$ cat src/rtl/aes_shift_rows_pipe.sv
// aes_shift_rows_pipe: pipelined Rijndael ShiftRows/InvShiftRows with valid/ready; macro SHIFT_ROWS_INV_EN adds the inverse path
module aes_shift_rows_pipe #(
    parameter int NB     = 4,
    parameter int STAGES = 2,
    parameter int TAG_W  = 4
) (
    input  logic                clk,
    input  logic                rst_n,
    input  logic                in_valid,
    output logic                in_ready,
    input  logic                in_inv,
    input  logic [32*NB-1:0]    in_state,
    input  logic [TAG_W-1:0]    in_tag,
    output logic                out_valid,
    input  logic                out_ready,
    output logic [32*NB-1:0]    out_state,
    output logic [TAG_W-1:0]    out_tag,
    output logic                busy,
    output logic [15:0]         beat_cnt
);
    localparam int W = 32 * NB;

    if (!(NB == 4 || NB == 6 || NB == 8)) begin : g_bad_nb
        $error("aes_shift_rows_pipe: NB must be 4, 6 or 8");
    end
    if (STAGES < 1 || STAGES > 3) begin : g_bad_stages
        $error("aes_shift_rows_pipe: STAGES must be 1..3");
    end

    logic [W-1:0]      w_fwd;
    logic [W-1:0]      w_perm;
    logic [STAGES-1:0] r_v;
    logic [STAGES-1:0] w_rdy;
    logic [STAGES-1:0] w_up_v;
    logic [W-1:0]      r_d    [STAGES];
    logic [TAG_W-1:0]  r_t    [STAGES];
    logic [W-1:0]      w_up_d [STAGES];
    logic [TAG_W-1:0]  w_up_t [STAGES];
    logic [15:0]       r_cnt;

`ifdef SHIFT_ROWS_INV_EN
    logic [W-1:0] w_inv;
`else
    logic w_unused_inv;
    assign w_unused_inv = in_inv;
`endif

    // Byte k sits at row k%4, column k/4; each output byte is wired to its source byte.
    for (genvar k = 0; k < 4 * NB; k++) begin : g_byte
        localparam int R   = k % 4;
        localparam int C   = k / 4;
        localparam int OFF = (NB == 8 && R >= 2) ? R + 1 : R;
        localparam int FS  = 4 * ((C + OFF) % NB) + R;
        assign w_fwd[W-1-8*k -: 8] = in_state[W-1-8*FS -: 8];
`ifdef SHIFT_ROWS_INV_EN
        localparam int IS  = 4 * ((C + NB - OFF) % NB) + R;
        assign w_inv[W-1-8*k -: 8] = in_state[W-1-8*IS -: 8];
`endif
    end

`ifdef SHIFT_ROWS_INV_EN
    assign w_perm = in_inv ? w_inv : w_fwd;
`else
    assign w_perm = w_fwd;
`endif

    // Upstream view of each stage: the permuted input for stage 1, the previous stage otherwise.
    always_comb begin
        w_up_v    = '0;
        w_up_v[0] = in_valid;
        w_up_d[0] = w_perm;
        w_up_t[0] = in_tag;
        for (int s = 1; s < STAGES; s++) begin
            w_up_v[s] = r_v[s-1];
            w_up_d[s] = r_d[s-1];
            w_up_t[s] = r_t[s-1];
        end
    end

    // A stage can load when downstream accepts or any stage from it to the output is empty.
    always_comb begin
        logic acc;
        acc   = out_ready;
        w_rdy = '0;
        for (int s = STAGES - 1; s >= 0; s--) begin
            acc      = acc | !r_v[s];
            w_rdy[s] = acc;
        end
    end

    // Elastic stage registers and the output handshake counter.
    always_ff @(posedge clk or negedge rst_n) begin
        if (!rst_n) begin
            r_v   <= '0;
            r_cnt <= '0;
            for (int s = 0; s < STAGES; s++) begin
                r_d[s] <= '0;
                r_t[s] <= '0;
            end
        end else begin
            for (int s = 0; s < STAGES; s++) begin
                if (w_rdy[s]) begin
                    r_v[s] <= w_up_v[s];
                    if (w_up_v[s]) begin
                        r_d[s] <= w_up_d[s];
                        r_t[s] <= w_up_t[s];
                    end
                end
            end
            if (out_valid && out_ready) r_cnt <= r_cnt + 16'd1;
        end
    end

    assign in_ready  = w_rdy[0];
    assign out_valid = r_v[STAGES-1];
    assign out_state = r_d[STAGES-1];
    assign out_tag   = r_t[STAGES-1];
    assign busy      = |r_v;
    assign beat_cnt  = r_cnt;
endmodule

$ cat config.mk
export PLATFORM = asap7
export DESIGN_NAME = aes_shift_rows_pipe
export DESIGN_NICKNAME = d
export VERILOG_FILES = /design/src/rtl/aes_shift_rows_pipe.sv
export SDC_FILE = /design/constraint.sdc
export NUM_CORES = 1
export LEC_CHECK = 0
export BUFFER_PORTS_ARGS = -buffer_cell BUFx2_ASAP7_75t_R
export CAP_MARGIN = 20
export CORE_ASPECT_RATIO = 0.6
export CORE_UTILIZATION = 36
export CORNER = BC
export DETAILED_ROUTE_END_ITERATION = 10
export MAX_ROUTING_LAYER = M5
export SLEW_MARGIN = 15
export SYNTH_ARGS = -nofsm -noshare
export SYNTH_HDL_FRONTEND = slang
export SYNTH_SLANG_ARGS = --single-unit
$ cat constraint.sdc
# times in ps, capacitances in fF
create_clock -name clk -period 224 [get_ports clk]
set_clock_uncertainty 15 [all_clocks]
set_input_delay 33.6 -clock clk [delete_from_list [all_inputs] [get_ports clk]]
set_output_delay 33.6 -clock clk [all_outputs]
set_load 2 [all_outputs]
[After elaboration in Yosys (flattened, before gate mapping)]
Cells that the tools add are included.
Cells by class
  add/subtract/negate cells: 1
  multiply operators: 0
  divide/modulo/power cells: 0
  magnitude comparators: 0
  equality and inequality tests: 0
  shift-type cells: 0
  multiplexer cells: 0
  bitwise logic cells: 2
  reductions and logical operators: 6
Operator list (count)
  adder 16 x 1 -> 16 bit (second input constant): 1
  AND reduction 2 bit: 2
  logical NOT 1 bit: 2
  OR 1 bit: 2
  OR reduction 2 bit: 1
  logical AND 1 bit: 1
Storage, ports and cells
  register bits after elaboration: 282
  bits in latches: 0
  RAM bits: 0
  bits in read-only memories: 0
  input port bits: 137
  output and inout bits: 151
  memories: 0

[Depth between registers and ports, before layout]
Gate-level depths: netlist of the first run.
  depth in word-level cells: 4
  gate-level depth with buffers: 8
  mapped depth without buffers: 4

[Worst setup path after synthesis of the first run]
No wires, ideal clock.
  kind: register to register
  start point: register r_v[0]
  end point: register r_d[190] (netlist bit)
  library setup time: 14.6 ps
  data arrival time: 173.7 ps
  required time: 194.4 ps
  setup slack: 20.7 ps
  cell stages (with the launch flop): 9
  clock period less this slack: 203.3 ps
  cells stage by stage: DFFASRHQNx1 OR3x1 BUFx6f AND2x4 BUFx12f BUFx12f BUFx12f NOR2x1 AO21x2
On the way
  longest elaborated chain between the ends: 3
Ends and longest elaborated chain
  start, declared: line 32  | logic [STAGES-1:0] r_v;
  start signal, assigned by index: line 103  | r_v[s] <= w_up_v[s];
  logical NOT 1 bit: line 86  | acc = acc | !r_v[s];
  OR 1 bit: line 86
  named net in_ready: line 10  | output logic in_ready,
  AND reduction 2 bit (no line)
  end signal, assigned by index: line 105  | r_d[s] <= w_up_d[s];
  end, declared: line 35  | logic [W-1:0] r_d [STAGES];
The timed path passes the listed nets, and every way through them passes these cells.
A chain may end at the register's enable or synchronous reset.

[Worst setup path in the final report of the first run]
  start point: register r_v[1]
  end point: register r_d[203] (netlist bit)
On the way
  longest elaborated chain between the ends: 4
Ends and longest elaborated chain (line)
  logical NOT 1 bit: 86
  OR 1 bit (2 in series): 86
  AND reduction 2 bit (no line)
No other way between the ends.

==> summary.txt, run 1 <==
die height -> 19.5 um
DRT Pass-1 Iters -> 4
GR Overflow Total -> 0
setup violators final -> 0
worst-skew pair later-pin latency -> 66 ps
vias in the first global route -> 11.9k
Yosys reg bits -> 282
Port Buffers -> 286
Routed Antenna Nets -> 0
post-synthesis sequential area ratio -> 0.581
final critical-path required period -> 220 ps
Hold Path Sink -> r_d[175]
post-synth cell types -> 22
Critical R2R Launch -> r_v[1]
Crit path largest cell delay -> 43 ps
DP HPWL -> 2.64 mm
area post-placement -> 210 um^2
H-Tree Depth -> 1
commonest non-fill, non-tap cell in the layout -> BUFx2
largest net degree at the start of global routing -> 45
clock tree buffer depth -> 3
Crit Reg-Reg Endpoint -> r_d[203]
first-pass GRT wire length -> 5.98 mm
DRC -> 0
Yosys top cell by area -> DFFASRHQNx1
num rows -> 64
layout cell share with drive strength beyond 1 -> 0.484
r2r worst-path depth -> 6
Avg WL per Cell -> 1.69 um
unrepaired setup endpoints after global routing -> false
post-synthesis cell area -> 184 um^2
leakage -> 115 nW
Cell Chain, Critical Path -> OR3x1 > AND2x6 > BUFx10 > NOR2x1 > AO21x2 > BUFx2
synth warn -> 1
worst min path class -> primary input to flip-flop
Setup CP Type -> flip-flop to flip-flop
fin crit share -> 0.983
slowest CP cell -> DFFASRHQNx1
Worst Path Arrival -> 254 ps
Design Area, Final -> 250 um^2
CP Data Required Time -> 257 ps
DRT M2 WL -> 1.43 mm
Boundary Pins -> 288
clk slew on worst S/H paths -> 16 ps
Fin. Hold Viols -> 0
hold path depth -> 5
most frequent cells in the layout -> BUFx2, DFFASRHQNx1, TIEHIx1
r2r setup slk -> 4 ps
drt initial violations -> 257
max cap viols -> 0
max_slew headroom -> 0.720
fin. max-slew vios -> 0
Root Driver -> BUFx8
Max Fanout on Critical Path -> 36
top sig layer -> M5
die width -> 31.2 um
power per cell area -> 21400 nW/um^2
top cell type's share of synthesized area -> 0.581
TritonCTS clock tree -> done
worst vdd ir -> 7300 uV
Vias/cell -> 5.79
achievable frequency -> 4540 MHz
drt total wl -> 3.83 mm
Antenna Cells -> 0
area added between synthesis and finish -> 35.7%
Die ar. -> 608 um^2
Setup crit end kind -> flip-flop
Fin Setup TNS -> 0 ps
status -> completed
clk sink count -> 282
Initial Util -> 0.366
total core area -> 503 um^2
M3 WL -> 1.87 mm
GPL Wtd Cong -> 0.601
Syn Area/Cell -> 0.153 um^2
Synth Instances -> 1200
via count -> 13.1k
WL M4 -> 302 um
overall routing resource usage -> 0.0961
Worst Max-Slew Pin Slew -> 89.5 ps
Synth area leaders -> DFFASRHQNx1, OA21x2, NAND2x1, BUFx2, NOR2x1
Critical Path Source Type -> flip-flop
TritonCTS buffer count -> 15
Final Net Count -> 2236
hold path startpoint -> in_state[111]
## layer usage
metal | global-route usage | vias to the layer above
M1 | - | 5073
M2 | 0.167 | 7149
M3 | 0.151 | 646
M4 | 0.0221 | 259
M5 | 0.0209 | 0
M6 | - | 0
M7 | - | -
## registers in the layout, indices dropped and copies added, names as in the netlist
register   cells
beat_cnt      16
out_state    128
out_tag        4
r_d          128
r_t            4
r_v            2
## what timing repair did
| item | in CTS | in global routing |
|---|---|---|
| hold buffers | 364 | 96 |
| endpoints found under the hold margin | 172 | 68 |
| resized for setup | 0 | 2 |
| pin swaps | 0 | 1 |
| setup buffers | 1 | 1 |
| setup endpoints to repair | 1 | 1 |
## cell usage after synthesis
master and n:
OA21x2 133, BUFx12f 8, NAND2x1 136, OR3x1 7, OR2x2 6, OR5x1 4, BUFx6f 6, DFFASRHQNx1 282
AOI21x1 1, OR4x1 5, NOR2x1 132, INVx1 151, AND2x2 2, AND2x4 1, XNOR2x1 1, AO21x2 49
XNOR2x2 13, BUFx3 16, OAI21x1 2, TIEHIx1 1, AO21x1 83, BUFx2 161
## through the flow
step	utilization	total power, mW	hold slack (ps)	cells	setup WS (ps)
after CTS	0.482	5.34	-33.4	2170	1.59
final	0.496	5.35	1.27	2267	3.86
after global placement	0.418	3.84	27.6	1781	15.4
after floorplan	-	3.58	1.70	1481	20.7
after global routing	0.496	5.52	0.132	2267	0.102
after detailed placement	0.418	3.85	27.3	1781	13.8
## power by group
part,internal [mW],total [mW],switching [mW]
Clock,0.622,1.28,0.662
Combinational,0.939,1.77,0.832
Sequential,2.10,2.29,0.197
Total,3.66,5.35,1.69
## cell families after synthesis
logic type,count (synthesis),synth area share
compound gates,268,0.142
flops,282,0.581
xor+xnor,14,0.0123
other cells,1,0.000238
simple gates,293,0.141
buf+inv,342,0.123
## layout make-up
class	instances	area, um^2
well taps	161	4.69
clock inverters	6	0.510
repair buffers	792	59.3
tie cells	282	12.3
multi-input cells	575	54.4
clock buffers	18	4.86
inverters	151	6.60
flip-flops and latches	282	107
fillers	2534	253
## critical path: cells and delay by family (launching register included)
| kind | cells | cell delay (ps) |
|---|---|---|
| buffers and inverters | 2 | 44 |
| AND/OR/NAND/NOR | 3 | 63 |
| flip-flops | 1 | 43 |
| AO/OA/AOI/OAI | 1 | 14 |
## how the worst max path moves through the flow
stage	endpoint	depth (start not counted)	startpoint	slack, ps
after floorplan	r_d[190]	8	r_v[0]	21
after global placement	r_d[200]	5	r_v[1]	15
after detailed placement	r_d[203]	5	r_v[1]	14
after CTS	in_ready	3	r_v[0]	2
after global routing	r_d[203]	6	r_v[1]	0.1
final	r_d[203]	6	r_v[1]	4
No activity file was read; power rests on OpenSTA's default activity.
==> run 2, diff against run 1 <==
Settings changed: CORE_UTILIZATION 36 to 56, PLACE_DENSITY from default to 0.82.
==> summary.txt, run 2 (synthesized netlist as in run 1, its figures left out) <==
status -> finished with violations
failing checks -> negative setup slack
Finished Core Util -> 0.766
Crit path buffers/inverters -> 4
fin crit share -> 1.01
DRC -> 0
Initial Util -> 0.573
vias in the first global route -> 12.9k
power per cell area -> 21900 nW/um^2
Layout Cells excl Fill -> 2157
commonest non-fill, non-tap cell in the layout -> BUFx2
via count -> 13.9k
GPL Wtd Cong -> 0.617
worst vdd ir -> 8750 uV
DRT M2 WL -> 1.27 mm
GR Overflow Total -> 0
Worst Max-Slew Pin Slew -> 140 ps
worst min path class -> primary input to flip-flop
H-Tree Depth -> 1
DRT Pass-1 Iters -> 4
Port Buffers -> 286
Setup CP Type -> flip-flop to flip-flop
die width -> 25.4 um
Top cell by count, worst path -> BUFx3
clock tree buffer depth -> 3
multi-input logic area -> 54.7 um^2
die height -> 16.0 um
Max Fanout on Critical Path -> 18
Antenna Cells -> 0
Fin Setup TNS -> -6.37 ps
Final Net Count -> 2187
total core area -> 321 um^2
Critical Path Source Type -> flip-flop
clk slew on worst S/H paths -> 21 ps
Worst Path Arrival -> 258 ps
Root Driver -> BUFx8
Avg WL per Cell -> 2.08 um
achievable frequency -> 4410 MHz
fin. max-slew vios -> 0
Hold WS -> 1.43 ps
worst-skew pair later-pin latency -> 66 ps
Boundary Pins -> 288
TritonCTS clock tree -> done
leakage -> 115 nW
Routed Antenna Nets -> 0
largest net degree at the start of global routing -> 42
fillers -> 1100
Cell Chain, Critical Path -> BUFx3 > INVx1 > AOI21x1 > BUFx6f > BUFx3 > NAND2x1 > OA21x2
clk sink count -> 282
WL M4 -> 578 um
overall routing resource usage -> 0.160
area post-placement -> 209 um^2
slowest CP cell -> DFFASRHQNx1
Place WS -> 11.3 ps
final worst slack -> -2.77 ps
Fin. Hold Viols -> 0
Pwr Total -> 5.38 mW
Die ar. -> 407 um^2
Largest delay share family, worst path -> buffers and inverters
drt total wl -> 4.48 mm
Placed Cells -> 1719
Crit path largest cell delay -> 49 ps
M3 WL -> 2.40 mm
drt initial violations -> 393
num rows -> 51
Setup crit end kind -> flip-flop
CP Data Required Time -> 256 ps
area added between synthesis and finish -> 33.8%
max_slew headroom -> 0.561
Design Area, Final -> 246 um^2
DP HPWL -> 2.64 mm
TritonCTS buffer count -> 15
register cell area after layout -> 107 um^2
final critical-path required period -> 227 ps
first-pass GRT wire length -> 6.55 mm
most frequent cells in the layout -> BUFx2, DFFASRHQNx1, TIEHIx1
max cap viols -> 0
unrepaired setup endpoints after global routing -> true
Vias/cell -> 6.46
layout cell share with drive strength beyond 1 -> 0.472
setup violators final -> 7
[run 2: changes by cell type in the layout (fill, tap and decap cells not counted), moves of 2 or more]
cell | before | now
BUFx12f | 0 | 5
BUFx16f | 12 | 15
BUFx2 | 745 | 698
BUFx3 | 33 | 21
BUFx4f | 0 | 2
INVx4 | 3 | 0
[run 2: final timing paths]
check,slack [ps],end,from,depth (start not counted)
max,-3,out_state[110],r_v[1],7
min,1,r_d[245],in_state[85],5
max reg2reg,-3,out_state[110],r_v[1],7
min reg2reg,30,out_state[84],r_d[212],2
max in group asynchronous,132,r_d[215],rst_n,4
min in group asynchronous,3,out_state[70],rst_n,4
[run 2: final cells by class]
| type | instances | share of cell area |
|---|---|---|
| multi-input cells | 577 | 0.222 |
| inverters | 151 | 0.0268 |
| well taps | 102 | 0.0121 |
| clock inverters | 3 | 0.00148 |
| flip-flops and latches | 282 | 0.434 |
| clock buffers | 19 | 0.0196 |
| tie cells | 282 | 0.0501 |
| repair buffers | 741 | 0.234 |
[run 2: worst min-delay path, stage by stage]
cell and delay, ps:
BUFx2 10, BUFx2 12, BUFx2 13, AO21x1 14, BUFx2 13
[run 2: routing by layer]
metal	share of wire	up-vias	track usage
M7	0	-	-
M6	0	0	-
M5	0.052	0	0.0366
M4	0.13	262	0.0316
M3	0.54	1291	0.269
M2	0.28	7417	0.262
M1	-	4975	-
[run 2: repair_timing]
item | 4_1_cts | 5_1_grt
setup buffers | 0 | 1
setup endpoints to repair | 0 | 57
endpoints found under the hold margin | 173 | 36
gates resized for setup | 0 | 16
hold buffers | 350 | 60
[run 2: report_power, final]
group,internal [mW],switching [mW]
Sequential,2.10,0.215
Clock,0.610,0.656
Combinational,0.932,0.872
Total,3.64,1.74
